### config.mk
export PLATFORM = asap7
export DESIGN_NAME = csm_arbiter
export DESIGN_NICKNAME = d
export VERILOG_FILES = /design/src/rtl/csm_arbiter.sv
export SDC_FILE = /design/constraint.sdc
export NUM_CORES = 1
export LEC_CHECK = 0
export BUFFER_PORTS_ARGS = -buffer_cell BUFx2_ASAP7_75t_R
export CELL_PAD_IN_SITES_DETAIL_PLACEMENT = 0
export CELL_PAD_IN_SITES_GLOBAL_PLACEMENT = 2
export CORE_MARGIN = 0.5
export CORE_UTILIZATION = 30
export CORNER = TC
export CTS_CLUSTER_DIAMETER = 8
export DETAILED_ROUTE_END_ITERATION = 8
export GPL_TIMING_DRIVEN = 0
export PLACE_DENSITY = 0.81
export SETUP_SLACK_MARGIN = 20.0
export SYNTH_ARGS = -nofsm -noshare
export SYNTH_HDL_FRONTEND = slang
export SYNTH_SLANG_ARGS = --single-unit
### constraint.sdc
# times in ps, capacitances in fF
create_clock -name clk -period 495 [get_ports clk]
set_clock_uncertainty 20 [all_clocks]
set_input_delay 24.75 -clock clk [delete_from_list [all_inputs] [get_ports clk]]
set_output_delay 24.75 -clock clk [all_outputs]
set_load 3 [all_outputs]
### src/rtl/csm_arbiter.sv
// csm_arbiter: two-requester arbiter and lock manager for the critical-section register file.
// Owns the per-register lock table and serialises A/B requests onto one memory port.
`default_nettype none

module csm_arbiter #(
   parameter int DATABITS = 8,
   parameter int MEMSIZE  = 8,
   parameter int MEMBITS  = (MEMSIZE > 1) ? $clog2(MEMSIZE) : 1
) (
   input  logic                clk,
   input  logic                reset_n,

   input  logic                A_req,
   input  logic                A_rw,
   input  logic                A_hold,
   input  logic                A_release,
   input  logic [MEMBITS-1:0]  A_addr,
   input  logic [DATABITS-1:0] A_wdata,
   output logic                A_done,
   output logic [1:0]          A_err,
   output logic [DATABITS-1:0] A_rdata,
   output logic [MEMSIZE-1:0]  A_locks,

   input  logic                B_req,
   input  logic                B_rw,
   input  logic                B_hold,
   input  logic                B_release,
   input  logic [MEMBITS-1:0]  B_addr,
   input  logic [DATABITS-1:0] B_wdata,
   output logic                B_done,
   output logic [1:0]          B_err,
   output logic [DATABITS-1:0] B_rdata,
   output logic [MEMSIZE-1:0]  B_locks,

   output logic                mem_en,
   output logic                mem_we,
   output logic [MEMBITS-1:0]  mem_addr,
   output logic [DATABITS-1:0] mem_wdata,
   input  logic [DATABITS-1:0] mem_rdata
);

   localparam logic [1:0] S_IDLE  = 2'd0;
   localparam logic [1:0] S_ISSUE = 2'd1;
   localparam logic [1:0] S_RDATA = 2'd2;
   localparam logic [1:0] S_RESP  = 2'd3;

   localparam logic [1:0] E_NONE   = 2'b00;
   localparam logic [1:0] E_INUSE  = 2'b01;
   localparam logic [1:0] E_DWRITE = 2'b10;
   localparam logic [1:0] E_DHOLD  = 2'b11;

   logic [1:0] r_state;
   logic       r_last_b;     // 1 = B won the previous arbitration
   logic       r_win_b;      // side currently being serviced
   logic       r_lose_dn;    // loser of a same-cycle conflict completes with the winner
   logic [1:0] r_lose_err;

   logic                w_any;
   logic                w_win_b;
   logic                w_hold;
   logic                w_rel;
   logic                w_rw;
   logic [MEMBITS-1:0]  w_addr;
   logic [DATABITS-1:0] w_wdata;
   logic                w_own_a;
   logic                w_own_b;
   logic                w_inuse;
   logic                w_same;
   logic                w_a_wr;
   logic                w_b_wr;
   logic                w_dual_wr;
   logic                w_dual_hold;
   logic                w_dual;

   assign w_any   = A_req | B_req;
   assign w_win_b = B_req & (~A_req | ~r_last_b);

   assign w_hold  = w_win_b ? B_hold  : A_hold;
   assign w_rel   = (w_win_b ? B_release : A_release) & ~w_hold;
   assign w_rw    = w_win_b ? B_rw    : A_rw;
   assign w_addr  = w_win_b ? B_addr  : A_addr;
   assign w_wdata = w_win_b ? B_wdata : A_wdata;

   assign w_own_a = A_locks[w_addr];
   assign w_own_b = B_locks[w_addr];
   assign w_inuse = w_win_b ? w_own_a : w_own_b;

   assign w_same  = A_req & B_req & (A_addr == B_addr);
   assign w_a_wr  = A_rw & ~A_hold & ~A_release;
   assign w_b_wr  = B_rw & ~B_hold & ~B_release;

   // A dual write only collapses when the winner will actually reach memory
   assign w_dual_wr   = w_same & w_a_wr & w_b_wr & ~w_inuse;
   assign w_dual_hold = w_same & A_hold & B_hold & ~w_own_a & ~w_own_b;
   assign w_dual      = w_dual_wr | w_dual_hold;

   always_ff @(posedge clk or negedge reset_n) begin
      if (!reset_n) begin
         r_state    <= S_IDLE;
         r_last_b   <= 1'b1;
         r_win_b    <= 1'b0;
         r_lose_dn  <= 1'b0;
         r_lose_err <= E_NONE;
         A_done     <= 1'b0;
         A_err      <= E_NONE;
         A_rdata    <= '0;
         A_locks    <= '0;
         B_done     <= 1'b0;
         B_err      <= E_NONE;
         B_rdata    <= '0;
         B_locks    <= '0;
         mem_en     <= 1'b0;
         mem_we     <= 1'b0;
         mem_addr   <= '0;
         mem_wdata  <= '0;
      end else begin
         case (r_state)
            S_IDLE: begin
               if (w_any) begin
                  r_last_b   <= w_win_b;
                  r_win_b    <= w_win_b;
                  r_lose_dn  <= w_dual;
                  r_lose_err <= w_dual_wr ? E_DWRITE : E_DHOLD;
                  if (w_inuse || w_hold || w_rel) begin
                     r_state <= S_RESP;
                     A_done  <= ~w_win_b | w_dual;
                     B_done  <= w_win_b | w_dual;
                     if (w_win_b) begin
                        B_err <= w_inuse ? E_INUSE : E_NONE;
                        A_err <= w_dual ? E_DHOLD : E_NONE;
                     end else begin
                        A_err <= w_inuse ? E_INUSE : E_NONE;
                        B_err <= w_dual ? E_DHOLD : E_NONE;
                     end
                     if (!w_inuse && w_hold) begin
                        if (w_win_b) B_locks[w_addr] <= 1'b1;
                        else         A_locks[w_addr] <= 1'b1;
                     end else if (!w_inuse && w_rel) begin
                        if (w_win_b) B_locks[w_addr] <= 1'b0;
                        else         A_locks[w_addr] <= 1'b0;
                     end
                  end else begin
                     r_state   <= S_ISSUE;
                     mem_en    <= 1'b1;
                     mem_we    <= w_rw;
                     mem_addr  <= w_addr;
                     mem_wdata <= w_wdata;
                  end
               end
            end

            S_ISSUE: begin
               mem_en <= 1'b0;
               mem_we <= 1'b0;
               if (mem_we) begin
                  r_state <= S_RESP;
                  A_done  <= ~r_win_b | r_lose_dn;
                  B_done  <= r_win_b | r_lose_dn;
                  A_err   <= (r_win_b && r_lose_dn) ? r_lose_err : E_NONE;
                  B_err   <= (!r_win_b && r_lose_dn) ? r_lose_err : E_NONE;
               end else begin
                  r_state <= S_RDATA;
               end
            end

            S_RDATA: begin
               r_state <= S_RESP;
               if (r_win_b) B_rdata <= mem_rdata;
               else         A_rdata <= mem_rdata;
               A_done <= ~r_win_b;
               B_done <= r_win_b;
               A_err  <= E_NONE;
               B_err  <= E_NONE;
            end

            S_RESP: begin
               r_state   <= S_IDLE;
               r_lose_dn <= 1'b0;
               A_done    <= 1'b0;
               B_done    <= 1'b0;
               A_err     <= E_NONE;
               B_err     <= E_NONE;
            end

            default: r_state <= S_IDLE;
         endcase
      end
   end

endmodule

`default_nettype wire

### asap7_excerpts/config.mk
# Excerpt of asap7/config.mk
# The design's config.mk overrides what is set with ?=.
export DONT_USE_CELLS          = *x1p*_ASAP7* *xp*_ASAP7*
export DONT_USE_CELLS          += SDF* ICG*
export MIN_ROUTING_LAYER       ?= M2
export MIN_CLK_ROUTING_LAYER   ?= M4
export MAX_ROUTING_LAYER       ?= M7
### asap7_excerpts/tech.lef
# Excerpt of asap7/lef/asap7_tech_1x_201209.lef
LAYER M1
  TYPE ROUTING ;
  DIRECTION VERTICAL ;
  PITCH 0.036 ;
  WIDTH 0.018 ;
END M1
LAYER M2
  TYPE ROUTING ;
  DIRECTION HORIZONTAL ;
  WIDTH 0.018 ;
  PITCH 0.045 0.036 ;
END M2
LAYER M3
  TYPE ROUTING ;
  DIRECTION VERTICAL ;
  PITCH 0.036 ;
  WIDTH 0.018 ;
END M3
LAYER M4
  TYPE ROUTING ;
  DIRECTION HORIZONTAL ;
  PITCH 0.048 ;
  WIDTH 0.024 ;
END M4
LAYER M5
  TYPE ROUTING ;
  DIRECTION VERTICAL ;
  PITCH 0.048 ;
  WIDTH 0.024 ;
END M5
LAYER M6
  TYPE ROUTING ;
  DIRECTION HORIZONTAL ;
  PITCH 0.064 ;
  WIDTH 0.032 ;
END M6
LAYER M7
  TYPE ROUTING ;
  DIRECTION VERTICAL ;
  PITCH 0.064 ;
  WIDTH 0.032 ;
  TYPE ROUTING ;
  DIRECTION VERTICAL ;
END M7
# Excerpt of asap7/lef/asap7sc7p5t_28_R_1x_220121a.lef
SITE asap7sc7p5t
  CLASS CORE ;
  SIZE 0.054 BY 0.270 ;
END asap7sc7p5t
### asap7_excerpts/setRC.tcl
# Excerpt of asap7/setRC.tcl
# Resistance in kohm and capacitance in fF, per um of wire. Final timing uses extracted values instead.
set_layer_rc -layer M2 -resistance 4.62311E-02 -capacitance 1.84542E-01
set_layer_rc -layer M3 -resistance 3.63251E-02 -capacitance 1.53955E-01
set_layer_rc -layer M4 -resistance 2.03083E-02 -capacitance 1.89434E-01
set_layer_rc -layer M5 -resistance 1.93005E-02 -capacitance 1.71593E-01
set_layer_rc -layer M6 -resistance 1.18619E-02 -capacitance 1.76146E-01
set_layer_rc -layer M7 -resistance 1.25311E-02 -capacitance 1.47030E-01
set_wire_rc -signal -resistance 3.23151E-02 -capacitance 1.73323E-01
set_wire_rc -clock -resistance 5.13971E-02 -capacitance 1.44549E-01
### asap7_excerpts/cells.lib
/* Parts of the Liberty data used for synthesis and timing (excerpt, values as in the source). It
   holds, for a selection of cell families, the type with the most instances after synthesis of run
   1. It also covers part of the worst setup path after synthesis of run 1. Some of that path's arcs
   have their delay table, with only the index points near the path's slews and loads. Of an arc's
   conditions, only those that set its delay on the path are kept. Further tables are examples, with
   their first few index points only. All files have the units and conditions of the first. Other
   cells, attributes and tables are omitted. */
/* asap7/lib/NLDM/asap7sc7p5t_AO_RVT_TT_nldm_211120.lib.gz */
library (asap7sc7p5t_AO_RVT_TT_nldm_211120) {
  delay_model : table_lookup;
  capacitive_load_unit (1,ff);
  leakage_power_unit : "1pW";
  time_unit : "1ps";
  voltage_unit : "1V";
  nom_temperature : 25;
  nom_voltage : 0.7;
  operating_conditions (PVT_0P7V_25C) {
    process : 1;
    temperature : 25;
    voltage : 0.7;
  }
  lu_table_template (delay_template_7x7_x1) {
    variable_1 : input_net_transition;
    variable_2 : total_output_net_capacitance;
  }
  power_lut_template (power_template_7x7_x1) {
    variable_1 : input_transition_time;
    variable_2 : total_output_net_capacitance;
  }
  cell (AO21x1_ASAP7_75t_R) {
    area : 0.08748;
    leakage_power () {
      value : 121.333;
    }
    pin (Y) {
      direction : output;
      function : "(A1 * A2) + (B)";
      timing () {
        related_pin : "B";
        timing_sense : positive_unate;
        timing_type : combinational;
        when : "(!A1 * A2)";
        cell_rise (delay_template_7x7_x1) {
          index_1 ("10, 20, 40");
          index_2 ("0.72, 1.44");
          values ( \
            "15.5146, 18.6053", \
            "18.483, 21.5831", \
            "22.6296, 25.7789" \
          );
        }
      }
      internal_power () {
        related_pin : "B";
        when : "(!A1 * !A2)";
        rise_power (power_template_7x7_x1) {
          index_1 ("5, 10, 20");
          index_2 ("0.72, 1.44");
          values ( \
            "0.101072, 0.105126", \
            "0.096912, 0.100737", \
            "0.092836, 0.0960597" \
          );
        }
      }
    }
    pin (A1) {
      direction : input;
      capacitance : 0.556025;
    }
    pin (A2) {
      direction : input;
      capacitance : 0.57002;
    }
    pin (B) {
      direction : input;
      capacitance : 0.570737;
    }
  }
}
/* asap7/lib/NLDM/asap7sc7p5t_INVBUF_RVT_TT_nldm_220122.lib.gz */
library (asap7sc7p5t_INVBUF_RVT_TT_nldm_211120) {
  lu_table_template (delay_template_7x7_x1) {
    variable_1 : input_net_transition;
    variable_2 : total_output_net_capacitance;
  }
  cell (BUFx6f_ASAP7_75t_R) {
    area : 0.1458;
    pin (Y) {
      direction : output;
      function : "A";
      timing () {
        related_pin : "A";
        timing_sense : positive_unate;
        timing_type : combinational;
        cell_rise (delay_template_7x7_x1) {
          index_1 ("10, 20, 40");
          index_2 ("5.76, 11.52, 23.04");
          values ( \
            "18.8364, 23.095, 31.0416", \
            "22.1322, 26.3731, 34.3126", \
            "27.1907, 31.4782, 39.4574" \
          );
        }
      }
    }
    pin (A) {
      direction : input;
      capacitance : 1.20287;
    }
  }
  cell (INVx1_ASAP7_75t_R) {
    area : 0.04374;
    leakage_power () {
      value : 51.1588;
    }
    pin (Y) {
      direction : output;
      function : "!A";
    }
    pin (A) {
      direction : input;
      capacitance : 0.619928;
    }
  }
}
/* asap7/lib/NLDM/asap7sc7p5t_OA_RVT_TT_nldm_211120.lib.gz */
library (asap7sc7p5t_OA_RVT_TT_nldm_211120) {
  lu_table_template (delay_template_7x7_x1) {
    variable_1 : input_net_transition;
    variable_2 : total_output_net_capacitance;
  }
  cell (OAI21x1_ASAP7_75t_R) {
    area : 0.11664;
    pin (Y) {
      direction : output;
      function : "(!A1 * !A2) + (!B)";
      timing () {
        related_pin : "A1";
        timing_sense : negative_unate;
        timing_type : combinational;
        cell_rise (delay_template_7x7_x1) {
          index_1 ("40, 80, 160");
          index_2 ("1.44, 2.88, 5.76");
          values ( \
            "23.4895, 30.292, 41.7025", \
            "30.8957, 39.9554, 54.438", \
            "41.0289, 53.0984, 72.1754" \
          );
        }
      }
    }
    pin (A1) {
      direction : input;
      capacitance : 1.1124;
    }
    pin (A2) {
      direction : input;
      capacitance : 0.952497;
    }
    pin (B) {
      direction : input;
      capacitance : 1.25069;
    }
  }
}
/* asap7/lib/NLDM/asap7sc7p5t_SEQ_RVT_TT_nldm_220123.lib */
library (asap7sc7p5t_SEQ_RVT_TT_nldm_220123) {
  lu_table_template (delay_template_7x7) {
    variable_1 : input_net_transition;
    variable_2 : total_output_net_capacitance;
  }
  power_lut_template (passive_power_template_7x1) {
    variable_1 : input_transition_time;
  }
  cell (DFFASRHQNx1_ASAP7_75t_R) {
    area : 0.37908;
    leakage_power () {
      value : 288.555;
    }
    pin (QN) {
      direction : output;
      function : "IQN";
      timing () {
        related_pin : "CLK";
        timing_sense : non_unate;
        timing_type : rising_edge;
        cell_fall (delay_template_7x7) {
          index_1 ("5, 10, 20");
          index_2 ("2.88, 5.76");
          values ( \
            "67.2161, 80.6453", \
            "68.9454, 82.3745", \
            "72.3062, 85.7377" \
          );
        }
      }
    }
    pin (CLK) {
      direction : input;
      capacitance : 0.462899;
      internal_power () {
        when : "(!D * !RESETN * !SETN * !QN)";
        rise_power (passive_power_template_7x1) {
          index_1 ("5, 10, 20");
          values ( \
            "0.267014, 0.264108, 0.259228" \
          );
        }
      }
    }
    pin (D) {
      direction : input;
      capacitance : 0.561679;
    }
    pin (RESETN) {
      direction : input;
      capacitance : 0.73979;
    }
    pin (SETN) {
      direction : input;
      capacitance : 1.07945;
    }
    ff (IQN,IQNN) {
      clear : "!SETN";
      clocked_on : "CLK";
      next_state : "!D";
      preset : "!RESETN";
    }
  }
}
/* asap7/lib/NLDM/asap7sc7p5t_SIMPLE_RVT_TT_nldm_211120.lib.gz */
library (asap7sc7p5t_SIMPLE_RVT_TT_nldm_211120) {
  lu_table_template (delay_template_7x7_x1) {
    variable_1 : input_net_transition;
    variable_2 : total_output_net_capacitance;
  }
  cell (AND3x1_ASAP7_75t_R) {
    area : 0.08748;
    pin (Y) {
      direction : output;
      function : "(A * B * C)";
      timing () {
        related_pin : "C";
        timing_sense : positive_unate;
        timing_type : combinational;
        cell_rise (delay_template_7x7_x1) {
          index_1 ("20, 40, 80");
          index_2 ("1.44, 2.88");
          values ( \
            "29.7683, 36.2138", \
            "32.7618, 39.3041", \
            "37.2865, 43.9505" \
          );
        }
      }
    }
    pin (A) {
      direction : input;
      capacitance : 0.589755;
    }
    pin (B) {
      direction : input;
      capacitance : 0.553015;
    }
    pin (C) {
      direction : input;
      capacitance : 0.55229;
    }
  }
  cell (OR2x2_ASAP7_75t_R) {
    area : 0.08748;
    pin (Y) {
      direction : output;
      function : "(A) + (B)";
      timing () {
        related_pin : "A";
        timing_sense : positive_unate;
        timing_type : combinational;
        cell_rise (delay_template_7x7_x1) {
          index_1 ("10, 20, 40");
          index_2 ("2.88, 5.76");
          values ( \
            "23.8963, 29.9956", \
            "27.2537, 33.3505", \
            "33.2585, 39.3659" \
          );
        }
      }
    }
    pin (A) {
      direction : input;
      capacitance : 0.506717;
    }
    pin (B) {
      direction : input;
      capacitance : 0.520764;
    }
  }
}
# Word-level counts from Yosys, hierarchy flattened
# Index checks and enable logic that the tools add are counted.
# classes
bitwise_logic	40
n_reduce_logical	23
magnitude_cmp	2
n_eq_ne	12
n_mux	55
# ops
cell	count
8-bit 2-to-1 mux	9
2-bit 2-to-1 mux	13
1-bit 2-to-1 mux	21
8-bit AND	2
2-bit inequality test, second input constant	8
8-bit OR	2
1-bit AND	15
1-bit NOT	13
2-bit one-hot mux with 3 select lines	2
6-bit AND reduction	2
3-bit AND reduction	3
8-bit NOT	1
1-bit one-hot mux with 4 select lines	2
2-bit one-hot mux with 4 select lines	1
2-bit AND reduction	4
1-bit OR	7
1-bit binary-select mux with 3-bit select	2
1-bit one-hot mux with 2 select lines	3
2-bit nonzero test	3
1-bit logical AND	5
2-bit equality test, second input constant	2
3-bit by 4-bit less-than comparator with 1-bit output, second input constant	1
1-bit demux with 3-bit select	1
3-bit equality test	1
other kinds (7)	9
# totals
reg_bits	58
inputBits	40

# Depth between registers and ports, before layout
# Gate-level depths: netlist of run 1.
# logic_depth
depth_word	15
mapped_depth	11
mapped_depth_nobuf	9

# Least setup slack after synthesis of run 1
# No wires, ideal clock.
# synth_timing
path_type	reg-to-reg
start	register r_last_b
end	register A_locks[0]
period_less_slack_ps	404.4
path_stages_with_launch	11
t_arrival_ps	365.1
setup_slack_ps	90.6
n_path_buf	2
cell_sequence	DFFASRHQNx1 > OAI21x1 > AO21x1 > BUFx6f > OA33x2 > AND4x2 > AND3x1 > OR2x2 > BUFx3 > AND3x1 > AO21x1
# synth_between
elab_chain_cells	13
elab_cells_between_ends	34
cone_classes	order compare (2); eq/ne (2); mux (14); bitwise (8); reduce/logical (8)
# synth_lines
element	line	text
from (decl)	53	logic r_last_b;
from (signal assigned)	120	r_last_b <= w_win_b;
1-bit NOT *	76	assign w_win_b = B_req & (~A_req | ~r_last_b);
1-bit OR *	76	
1-bit AND *	76	
3-bit 2-to-1 mux	81	assign w_addr = w_win_b ? B_addr : A_addr;
3-bit by 4-bit less-than comparator with 1-bit output (implied by the code) or 3-bit by 1-bit >= comparator with 1-bit output (tied branches)	137, 140	
1-bit logical AND (implied by the code)	137, 140	
1-bit 2-to-1 mux (implied by the code)	137, 140	
1-bit demux with 3-bit select	137, 140	
8-bit NOT (no line)	-	
8-bit AND (no line)	-	
8-bit 2-to-1 mux	139	if (w_win_b) B_locks[w_addr] <= 1'b0;
8-bit 2-to-1 mux	138	end else if (!w_inuse && w_rel) begin
8-bit 2-to-1 mux	135	if (!w_inuse && w_hold) begin
to (signal assigned)	107	A_locks <= '0;
to (signal, indexed assignment)	137	else A_locks[w_addr] <= 1'b1;
to (signal, indexed assignment)	140	else A_locks[w_addr] <= 1'b0;
to (decl)	22	output logic [MEMSIZE-1:0] A_locks,
# Mark *: on every way between the ends. The rest lies on a longest branch, timed or not. The select of a mux whose other input is x is not followed.
# A chain may end at the register's enable or synchronous reset.

# Final worst setup path of run 1
# layout_timing
start	register r_last_b
end	register B_locks[0]
# layout_between
elab_chain_cells	13
elab_cells_between_ends	34
cone_classes	order compare (2); eq/ne (2); mux (14); bitwise (8); reduce/logical (8)
# layout_lines
element	line	text
1-bit NOT *	76	
1-bit OR *	76	
1-bit AND *	76	
3-bit 2-to-1 mux	81	
3-bit by 4-bit less-than comparator with 1-bit output (implied by the code) or 3-bit by 1-bit >= comparator with 1-bit output (tied branches)	136, 139	
1-bit logical AND (implied by the code)	136, 139	
1-bit 2-to-1 mux (implied by the code)	136, 139	
1-bit demux with 3-bit select	136, 139	
8-bit NOT (no line)	-	
8-bit AND (no line)	-	
8-bit 2-to-1 mux	139	
8-bit 2-to-1 mux	138	
8-bit 2-to-1 mux	135	
to (signal assigned)	111	B_locks <= '0;
to (signal, indexed assignment)	136	if (w_win_b) B_locks[w_addr] <= 1'b1;
to (signal, indexed assignment)	139	
to (decl)	33	output logic [MEMSIZE-1:0] B_locks,
# Marks and branches as above.

# Use of the excerpt's cells after synthesis of run 1
# synth_cells_by_type
cell_type	count	area_um2
INVx1	64	2.799
DFFASRHQNx1	58	21.987
AO21x1	46	4.024
AND3x1	22	1.925
BUFx6f	5	0.729
OAI21x1	5	0.583
OR2x2	2	0.175
other types (29)	225	23.095
all cells	427	55.317

# Slew, load and delay along the worst setup path after synthesis of run 1
# No wires, ideal clock.
# synth_launch
path_type	reg-to-reg
launch_clock_arrival_ps	0.0
# synth_arcs
cell_type	pins	edges	input_transition_ps	load_fF	arc_delay_ps
DFFASRHQNx1	CLK to QN	rise to fall	0.0	4.70	74.0
OAI21x1	A1 to Y	fall to rise	49.7	5.23	42.6
AO21x1	A2 to Y	rise to rise	58.1	1.20	30.0
BUFx6f	A to Y	rise to rise	16.1	5.93	21.0
OA33x2	B2 to Y	rise to rise	13.1	0.59	24.9
AND4x2	A to Y	rise to rise	9.6	2.60	37.5
AND3x1	C to Y	rise to rise	22.2	2.01	32.6
OR2x2	A to Y	rise to rise	23.9	3.43	29.6
BUFx3	A to Y	rise to rise	19.6	8.23	30.2
AND3x1	A to Y	rise to rise	28.2	0.56	27.2
AO21x1	B to Y	rise to rise	12.1	0.56	15.5
# synth_path_end
t_arrival_ps	365.1
required_ps	455.7
setup_slack_ps	90.6

==> results of run 1 <==
==> stage by stage <==
stage / setup WS [ps] / instance area [um2] / util (%) / std cells / hold WS [ps]
detailed placement: 55.5 / 67.1 / 36.8 / 671 / 31.2
global route: 36.7 / 72.8 / 39.9 / 741 / 0.397
CTS: 49.7 / 72.7 / 39.9 / 740 / 0.694
floorplan: 90.6 / 57.8 / - / 484 / -21.9
global placement: 56.2 / 67.1 / 36.8 / 671 / 31.2
finish: 45.6 / 72.8 / 39.9 / 741 / 2.15
==> state kept, by name (all words and copies together) (netlist names), 2 cells and up <==
signal	flops
r_lose_err	2
r_state	2
B_locks	8
A_rdata	8
mem_wdata	8
B_err	2
mem_addr	3
A_err	2
B_rdata	8
A_locks	8
==> per-layer routing <==
metal | GRT usage [%] | part of all wire (%) | up-vias
M2 | 18.4 | 39 | 2601
M4 | 2.12 | 8.4 | 61
M5 | 2.61 | 3.7 | 2
M3 | 16.1 | 48 | 269
M1 | - | - | 1813
M7 | 0 | 0 | -
M6 | 0 | 0.22 | 0
==> report_power, final <==
| part | switching [uW] | internal, uW | leakage, uW |
|---|---|---|---|
| sequential | 44.9 | 217 | 0.00986 |
| clock | 63.0 | 40.0 | 0.00183 |
| combinational | 243 | 195 | 0.0405 |
==> worst paths after layout <==
check | from | slack (ps) | cells past startpoint | endpoint
max in group asynchronous | reset_n | 347 | 2 | r_last_b$_DFFE_PN1P_
setup / recovery | r_last_b$_DFFE_PN1P_ | 46 | 10 | B_locks[0]$_DFFE_PN0P_
hold / removal | reset_n | 2 | 2 | A_err[1]$_DFFE_PN0P_
setup reg to reg | r_last_b$_DFFE_PN1P_ | 46 | 10 | B_locks[0]$_DFFE_PN0P_
hold reg to reg | mem_wdata[5]$_DFFE_PN0P_ | 36 | 1 | mem_wdata[5]$_DFFE_PN0P_
min in group clk | B_wdata[5] | 4 | 5 | mem_wdata[5]$_DFFE_PN0P_
==> worst max-delay path, delay by kind of cell (launching register included) <==
kind            cells  cell delay, ps
compound gates      4             126
buf+inv             2              69
flops               1              86
simple gates        4             127
==> cell families after synthesis <==
family,after synthesis,share of synthesized area (%)
xor gates and xnor gates,3,0.870
AOI/OAI and AO/OA,124,24.9
DFF,58,39.7
buffers and inverters,88,8.96
other,1,0.0791
and+or+nand+nor,153,25.5
==> cells in the mapped netlist, drive strengths merged <==
library cell	count
AND5	2
AO31	1
AO32	4
DFFASRHQN	58
OAI21	5
AO221	1
OR3	15
INV	65
OA21	19
OA33	2
AOI21	21
NAND2	45
OR4	8
TIEHI	1
AND4	14
AO21	47
OR2	2
BUF	23
NOR2	27
OA211	14
AOI22	2
AND2	17
AO222	1
AO211	2
AOI221	3
AOI211	2
AND3	23
XNOR2	3
==> final cells by class <==
class                      count  area [um2]
clock buffer                   9       0.919
tap                          100        2.92
fill                         965         109
sequential                    58        22.0
inverter                      65        2.87
buffer                        23        2.08
multi-input combinational    280        28.3
timing repair buffer         141        10.3
tie                           58        2.54
clock inverter                 7       0.846
==> flow_metrics.env, run 1 <==
export IMPL_grt_ovfl_total=0
export IMPL_ant_nets=0
export IMPL_hold_viol=0
export IMPL_synth_area_leaders="DFFASRHQNx1, AO21x1, NAND2x1"
export IMPL_ys_seq_area_share_pct=39.7
export IMPL_cts_setup_buffers=0
export IMPL_synth_seq_cells=58
export IMPL_postCtsResizedCells=0
export IMPL_final_common_cell="BUFx2"
export IMPL_antenna_cells=0
export IMPL_drive_gt1_share_pct=38.7
export IMPL_fp_dieArea_um2=213
export IMPL_drc=0
export IMPL_path_max_fanout=10
export IMPL_slowest_delay_ps=86
export IMPL_viasPerCell=6.40
export IMPL_portBuffers=87
export IMPL_fmax_mhz=2230
export IMPL_rsz0062_at_grt="false"
export IMPL_cp_end_kind="flip-flop"
export IMPL_postCtsHoldBufs=53
export IMPL_drv_cap=0
export IMPL_powerDensity_nw_per_um2=11000
export IMPL_syn_to_final_growth_pct=31.5
export IMPL_cp_required_ps=522
export IMPL_crit_top_cell="AO21x1"
export IMPL_fp_dieW_um=14.6
export IMPL_hold_class="in2async"
export IMPL_initial_utilization_pct=30.4
export IMPL_core_um2=182
export IMPL_grt_max_degree=59
export IMPL_htreeDepth=3
export IMPL_dr_wl_m3_um=659
export IMPL_cts_clk_slew_worst_paths_ps=22
export IMPL_routed_wl_um=1370
export IMPL_fp_row_count=50
export IMPL_clock_sinks=58
export IMPL_yosys_warnings=1
export IMPL_grt_pass1_wl_um=2160
export IMPL_setup_viol=0
export IMPL_path_class="reg2reg"
export IMPL_slew_violations=0
export IMPL_synth_top_area_share_pct=39.7
export IMPL_m4_length_um=114
export IMPL_worstPathCellList="OAI21x1 -> BUFx6f -> AO21x1 -> OR3x1 -> AND3x1 -> AND2x2 -> AND4x1 -> BUFx2 -> AO21x1 -> OA21x2"
export IMPL_peakVddDrop_mv=2.47
export IMPL_p_leak_uw=0.0522
export IMPL_first_pass_iters=4
export IMPL_tightest_slew_ps=284
export IMPL_syn_area_um2=55.3
export IMPL_wl_per_cell_um=1.84
export IMPL_finalCritPeriodShare_pct=90.8
export IMPL_period_minus_slack_ps=449
export IMPL_cts_buffers=9
export IMPL_cp_arrival_ps=477
export IMPL_slew_headroom_pct=11.3
export IMPL_cp_start_kind="flip-flop"
export IMPL_root_buffer="BUFx4"
export IMPL_yosysTopAreaCell="DFFASRHQNx1"
export IMPL_clkLatencyLatePin_ps=64
export IMPL_clockBufferDepth=2
export IMPL_die_height_um=14.6
export IMPL_vias=4746
export IMPL_nets=676
export IMPL_tritoncts="done"
export IMPL_wl_m2_um=538
export IMPL_cp_slowest_cell="DFFASRHQNx1"
export IMPL_pin_count=91
export IMPL_routabilityCongestion=0.555
export IMPL_power_total_uw=803
export IMPL_dp_hpwl_um=1020
export IMPL_synth_distinct_cells=36
export IMPL_grt_pass1_vias=4432
export IMPL_outcome="finished clean"
export IMPL_drt_iter0_drc=176
export IMPL_netlist_instances=427
export IMPL_fin_tns_setup_ps=0
export IMPL_track_usage_pct=8.05
export IMPL_syn_avg_cell_area_um2=0.130
export IMPL_layout_common_cells="BUFx2, INVx1, DFFASRHQNx1, TIEHIx1, AO21x1"
(Power assumes the default switching activity.)
==> run 2, diff against run 1 <==
--- a/config.mk
+++ b/config.mk
@@ -5,6 +5,7 @@
 export SDC_FILE = /design/constraint.sdc
 export NUM_CORES = 1
 export LEC_CHECK = 0
+export ABC_AREA = 1
 export BUFFER_PORTS_ARGS = -buffer_cell BUFx2_ASAP7_75t_R
 export CELL_PAD_IN_SITES_DETAIL_PLACEMENT = 0
 export CELL_PAD_IN_SITES_GLOBAL_PLACEMENT = 2
==> run 2 against run 1 <==
Clock power up 21%; final cell count fell by 0.13%; highest routed layer is now M5; sequential power down 5%; largest cell class unchanged.
==> flow_metrics.env, run 2 <==
export IMPL_fmax_mhz=2240
export IMPL_clkLatencyLatePin_ps=62
export IMPL_grt_max_degree=59
export IMPL_wl_per_cell_um=1.72
export IMPL_antenna_cells=0
export IMPL_nets=677
export IMPL_synthAdderAreaFrac_pct=0
export IMPL_hold_end="r_state[1]$_DFFE_PN0P_"
export IMPL_routabilityCongestion=0.534
export IMPL_fin_ws_ps=48.6
export IMPL_reg2reg_from="r_last_b$_DFFE_PN1P_"
export IMPL_synth_common_cells="INVx1, DFFASRHQNx1, NAND2x1, OAI21x1, AOI21x1"
export IMPL_track_usage_pct=7.89
export IMPL_fp_dieArea_um2=210
export IMPL_hold_path_cell_count=4
export IMPL_die_height_um=14.5
export IMPL_r2r_end="B_locks[3]$_DFFE_PN0P_"
export IMPL_cts_clk_slew_worst_paths_ps=21
export IMPL_cp_start_kind="flip-flop"
export IMPL_final_common_cell="BUFx2"
export IMPL_r2r_slack_ps=49
export IMPL_period_minus_slack_ps=446
export IMPL_fp_row_count=49
export IMPL_place_ws_ps=46.8
export IMPL_cp_arrival_ps=470
export IMPL_syn_to_final_growth_pct=33.7
export IMPL_synth_top_area_share_pct=40.3
export IMPL_path_class="reg2reg"
export IMPL_hold_class="in2reg"
export IMPL_rsz0062_at_grt="false"
export IMPL_synth_compound_area_share_pct=23.7
export IMPL_synth_area_leaders="DFFASRHQNx1, OAI21x1, AOI21x1"
export IMPL_yosysTopAreaCell="DFFASRHQNx1"
export IMPL_syn_avg_cell_area_um2=0.131
export IMPL_tightest_slew_ps=261
export IMPL_htreeDepth=3
export IMPL_synthFlopType="DFFASRHQNx1"
export IMPL_core_um2=178
export IMPL_peakVddDrop_mv=2.72
export IMPL_ant_nets=0
export IMPL_vias=4271
export IMPL_finalCritPeriodShare_pct=90.2
export IMPL_drive_gt1_share_pct=32.4
export IMPL_cp_required_ps=519
export IMPL_synth_xor_area_share_pct=0.881
export IMPL_grt_pass1_vias=4315
export IMPL_drc=0
export IMPL_viasPerCell=5.77
export IMPL_clockBufferDepth=2
export IMPL_wl_m2_um=491
export IMPL_setup_viol=0
export IMPL_synthArstFlopShare_pct=100
export IMPL_pin_count=91
export IMPL_yosys_warnings=1
export IMPL_initial_utilization_pct=30.7
export IMPL_hold_viol=0
export IMPL_cts_buffers=9
export IMPL_cp_end_kind="flip-flop"
export IMPL_drt_iter0_drc=88
export IMPL_fin_tns_setup_ps=0
export IMPL_grt_pass1_wl_um=2090
export IMPL_path_max_fanout=10
export IMPL_slew_headroom_pct=18.4
export IMPL_ys_seq_area_share_pct=40.3
export IMPL_worstHoldStart="A_req"
export IMPL_portBuffers=90
export IMPL_powerDensity_nw_per_um2=11400
export IMPL_yosysMostFrequentCell="INVx1"
export IMPL_tritoncts="done"
export IMPL_syn_area_um2=54.6
export IMPL_slew_violations=0
export IMPL_dp_hpwl_um=941
export IMPL_synth_seq_cells=58
export IMPL_outcome="finished clean"
export IMPL_synth_comb_area_leader="simple AND/OR/NAND/NOR gates"
export IMPL_dr_wl_m3_um=649
export IMPL_first_pass_iters=3
export IMPL_m4_length_um=102
export IMPL_clock_sinks=58
export IMPL_p_leak_uw=0.0496
export IMPL_layout_common_cells="BUFx2, INVx1, DFFASRHQNx1, TIEHIx1, NAND2x1"
export IMPL_root_buffer="BUFx4"
export IMPL_grt_ovfl_total=0
export IMPL_routed_wl_um=1270
export IMPL_r2r_cells=12
export IMPL_drv_cap=0
export IMPL_synth_distinct_cells=28
export IMPL_yosys_area_share_simple_pct=25.9
export IMPL_fp_dieW_um=14.5
export IMPL_netlist_instances=418
-- run 2: cell types whose count changed in the layout (fill, tap and decap cells not counted), moves of 12 or more --
cell     delta
OAI21x1    +37
NAND3x1    +20
INVx1      +18
AOI21x1    +17
OA21x2     -16
OA211x2    -12
-- run 2: layout make-up --
type / instances / area, um2
Tap cell: 98 / 2.86
Sequential cell: 58 / 22.0
Tie cell: 58 / 2.54
Clock buffer: 14 / 1.85
Multi-Input combinational cell: 262 / 27.5
Buffer: 13 / 1.30
Inverter: 84 / 3.73
Timing Repair Buffer: 151 / 11.0
Clock inverter: 2 / 0.175
Fill cell: 978 / 105
-- run 2: cell families (layout without fill, tap and decap cells) --
group                     Yosys count  count (layout)
and+or+nand+nor                   139             139
buffers and inverters              97             264
AOI/OAI and AO/OA                 120             120
other                               1              58
DFF                                58              58
xor gates and xnor gates            3               3
-- run 2: routing by layer --
metal / track usage (%) / share of wire (%)
M6: 0 / 0
M5: 1.55 / 2.2
M2: 17.1 / 39
M3: 16.8 / 51
M7: 0 / 0
M4: 2.72 / 8.0
-- run 2: per-stage QoR --
| stage | power (uW) | hold WS, ps | cells | utilization, % | instance area, um2 |
|---|---|---|---|---|---|
| 2_1_floorplan | 582 | -21.9 | 475 | - | 57.1 |
| 3_3_place_gp | 685 | 31.4 | 663 | 37.4 | 66.5 |
| 3_5_place_dp | 688 | 31.5 | 663 | 37.4 | 66.5 |
| 4_1_cts | 835 | 0.157 | 739 | 41.0 | 72.9 |
| 5_1_grt | 867 | 2.80 | 740 | 41.0 | 73.0 |
| 6_report | 830 | 4.63 | 740 | 41.0 | 73.0 |
-- run 2: worst max-delay path, stage by stage, from the launching register on --
cell and delay [ps]:
DFFASRHQNx1 66, OAI21x1 18, BUFx6f 28, OAI21x1 57, INVx4 31, OAI21x1 15, AOI21x1 16, OAI21x1 37
NAND2x2 28, NOR2x2 39, BUFx12f 31, NAND3x1 14, NAND2x1 16
-- run 2: how the worst max path moves through the flow --
stage,start,to
2_1_floorplan,r_last_b$_DFFE_PN1P_,B_locks[0]$_DFFE_PN0P_
3_3_place_gp,r_last_b$_DFFE_PN1P_,A_locks[6]$_DFFE_PN0P_
3_5_place_dp,r_last_b$_DFFE_PN1P_,A_locks[5]$_DFFE_PN0P_
4_1_cts,r_last_b$_DFFE_PN1P_,A_locks[5]$_DFFE_PN0P_
5_1_grt,r_last_b$_DFFE_PN1P_,B_locks[0]$_DFFE_PN0P_
6_report,r_last_b$_DFFE_PN1P_,B_locks[3]$_DFFE_PN0P_
-- run 2: timing repair --
| item | in CTS | in global routing |
|---|---|---|
| gates resized for setup | 0 | 0 |
| hold buffers | 60 | 1 |
| endpoints found under the hold margin | 31 | 1 |
| setup buffers | 0 | 0 |
-- run 2: power breakdown --
group / leakage, uW / total, uW / switching [uW] / internal (uW)
Combinational: 0.0375 / 456 / 273 / 183
Sequential: 0.00948 / 249 / 41.7 / 207
Clock: 0.00261 / 125 / 53.9 / 71.5
==> run 3, diff against run 2 <==
--- a/config.mk
+++ b/config.mk
@@ -6,12 +6,14 @@
 export NUM_CORES = 1
 export LEC_CHECK = 0
 export ABC_AREA = 1
+export ABC_CLOCK_PERIOD_IN_PS = 495
 export BUFFER_PORTS_ARGS = -buffer_cell BUFx2_ASAP7_75t_R
 export CELL_PAD_IN_SITES_DETAIL_PLACEMENT = 0
 export CELL_PAD_IN_SITES_GLOBAL_PLACEMENT = 2
 export CORE_MARGIN = 0.5
 export CORE_UTILIZATION = 30
 export CORNER = TC
+export CTS_BUF_LIST = BUFx2_ASAP7_75t_R
 export CTS_CLUSTER_DIAMETER = 8
 export DETAILED_ROUTE_END_ITERATION = 8
 export GPL_TIMING_DRIVEN = 0
==> constraint.sdc (replaced) <==
# times in ps, capacitances in fF
create_clock -name clk -period 495 [get_ports clk]
set_clock_uncertainty 20 [all_clocks]
set_input_delay 24.75 -clock clk [delete_from_list [all_inputs] [get_ports clk]]
set_output_delay 24.75 -clock clk [all_outputs]
set_load 0.5 [all_outputs]
==> run 3 against run 2 <==
Fmax down 1.8%; sequential power about the same; clock-buffer cell count down 5; final cell count up 1.1%; flip-flop and latch count unchanged; critical path depth unchanged; worst hold slack better by 2.1 ps; global-route usage up 0.081 points; clock power down 38%; design area down 0.44%; core utilization down 0.18 points; largest cell class unchanged; highest routed layer unchanged.
==> flow_metrics.env, run 3 (synthesis results as in run 2) <==
export IMPL_drv_cap=0
export IMPL_dp_hpwl_um=941
export IMPL_setup_viol=0
export IMPL_rsz0062_at_grt="false"
export IMPL_cts_setup_buffers=0
export IMPL_layout_common_cells="BUFx2, INVx1, DFFASRHQNx1, TIEHIx1, NAND2x1"
export IMPL_hold_class="in2async"
export IMPL_hold_viol=0
export IMPL_clockBufferDepth=2
export IMPL_track_usage_pct=7.97
export IMPL_powerDensity_nw_per_um2=10100
export IMPL_drc=0
export IMPL_cp_arrival_ps=481
export IMPL_grt_max_degree=59
export IMPL_fp_row_count=49
export IMPL_slew_violations=0
export IMPL_grt_pass1_wl_um=2110
export IMPL_peakVddDrop_mv=2.23
export IMPL_fp_dieW_um=14.5
export IMPL_die_height_um=14.5
export IMPL_fp_dieArea_um2=210
export IMPL_path_max_fanout=10
export IMPL_postLayoutCoreUtil_pct=40.8
export IMPL_syn_to_final_growth_pct=33.1
export IMPL_drive_gt1_share_pct=33.2
export IMPL_grt_pass1_vias=4380
export IMPL_core_um2=178
export IMPL_clkLatencyLatePin_ps=65
export IMPL_p_leak_uw=0.0491
export IMPL_first_pass_iters=4
export IMPL_tightest_slew_ps=273
export IMPL_nets=685
export IMPL_drt_iter0_drc=83
export IMPL_cp_end_kind="flip-flop"
export IMPL_period_minus_slack_ps=454
export IMPL_grt_ovfl_total=0
export IMPL_clock_sinks=58
export IMPL_pin_count=91
export IMPL_root_buffer="BUFx2"
export IMPL_portBuffers=90
export IMPL_tritoncts="done"
export IMPL_final_common_cell="BUFx2"
export IMPL_wl_per_cell_um=1.73
export IMPL_viasPerCell=5.82
export IMPL_cts_clk_slew_worst_paths_ps=31
export IMPL_routabilityCongestion=0.534
export IMPL_fin_ws_ps=40.6
export IMPL_cp_required_ps=522
export IMPL_routed_wl_um=1290
export IMPL_htreeDepth=3
export IMPL_outcome="finished clean"
export IMPL_path_class="reg2reg"
export IMPL_fmax_mhz=2200
export IMPL_vias=4351
export IMPL_hold_ws_ps=6.74
export IMPL_fill_cells=989
export IMPL_antenna_cells=0
export IMPL_ant_nets=0
export IMPL_finalCritPeriodShare_pct=91.8
export IMPL_fin_tns_setup_ps=0
export IMPL_cts_buffers=9
export IMPL_initial_utilization_pct=30.7
export IMPL_cp_start_kind="flip-flop"
export IMPL_slew_headroom_pct=14.6
export IMPL_place_ws_ps=46.8
[run 3: path summary, 6_finish.rpt]
kind | start | end | slack [ps] | cells after the start
max | r_last_b$_DFFE_PN1P_ | mem_wdata[5]$_DFFE_PN0P_ | 41 | 12
min | reset_n | B_rdata[4]$_DFFE_PN0P_ | 7 | 2
max reg2reg | r_last_b$_DFFE_PN1P_ | mem_wdata[5]$_DFFE_PN0P_ | 41 | 12
min reg2reg | r_lose_err[1]$_DFFE_PN0P_ | r_lose_err[1]$_DFFE_PN0P_ | 37 | 1
max in group asynchronous | reset_n | r_last_b$_DFFE_PN1P_ | 340 | 2
min in group clk | A_wdata[6] | mem_wdata[6]$_DFFE_PN0P_ | 7 | 6
[run 3: worst max-delay path, stage by stage, from the launching register on]
cell and delay, ps:
DFFASRHQNx1 70, INVx1 20, AOI21x1 26, NAND2x1 58, AOI21x1 21, OAI21x1 19
AOI21x1 20, OAI21x1 37, NAND3x1 32, BUFx2 44, OR3x1 33, BUFx2 20
NAND2x1 12
[run 3: layout make-up]
class / count / area, um2 / share of cell area [%]
Clock inverter: 7 / 0.467 / 0.642
Buffer: 13 / 1.30 / 1.79
Tie cell: 58 / 2.54 / 3.49
Clock buffer: 9 / 0.656 / 0.903
Timing Repair Buffer: 159 / 11.6 / 16.0
Multi-Input combinational cell: 262 / 27.5 / 37.9
Sequential cell: 58 / 22.0 / 30.3
Inverter: 84 / 3.73 / 5.14
Tap cell: 98 / 2.86 / 3.93
[run 3: timing repair]
action	CTS	global route
resized for setup	0	0
hold buffers	68	1
hold endpoints to repair	65	1
[run 3: routing by layer]
layer	share of wire [%]	up-vias	track usage (%)	wire length, um
M2	39	2360	17.2	501
M3	51	204	17.0	661
M1	-	1738	-	-
M6	0	0	0	0
M5	2.2	0	1.57	29
M7	0	-	0	0
M4	7.7	49	2.72	99
[run 3: stage by stage]
step | power, uW | std cells | cell area, um2
global route | 768 | 748 | 72.7
finish | 731 | 748 | 72.7
CTS | 736 | 747 | 72.6
floorplan | 531 | 475 | 57.1
detailed placement | 636 | 663 | 66.5
global placement | 633 | 663 | 66.5
[run 3: power breakdown]
part | leakage (uW) | internal, uW | switching [uW]
Clock | 0.00107 | 22.8 | 54.5
Combinational | 0.0385 | 183 | 223
Sequential | 0.00948 | 206 | 42.1
Total | 0.0491 | 412 | 319
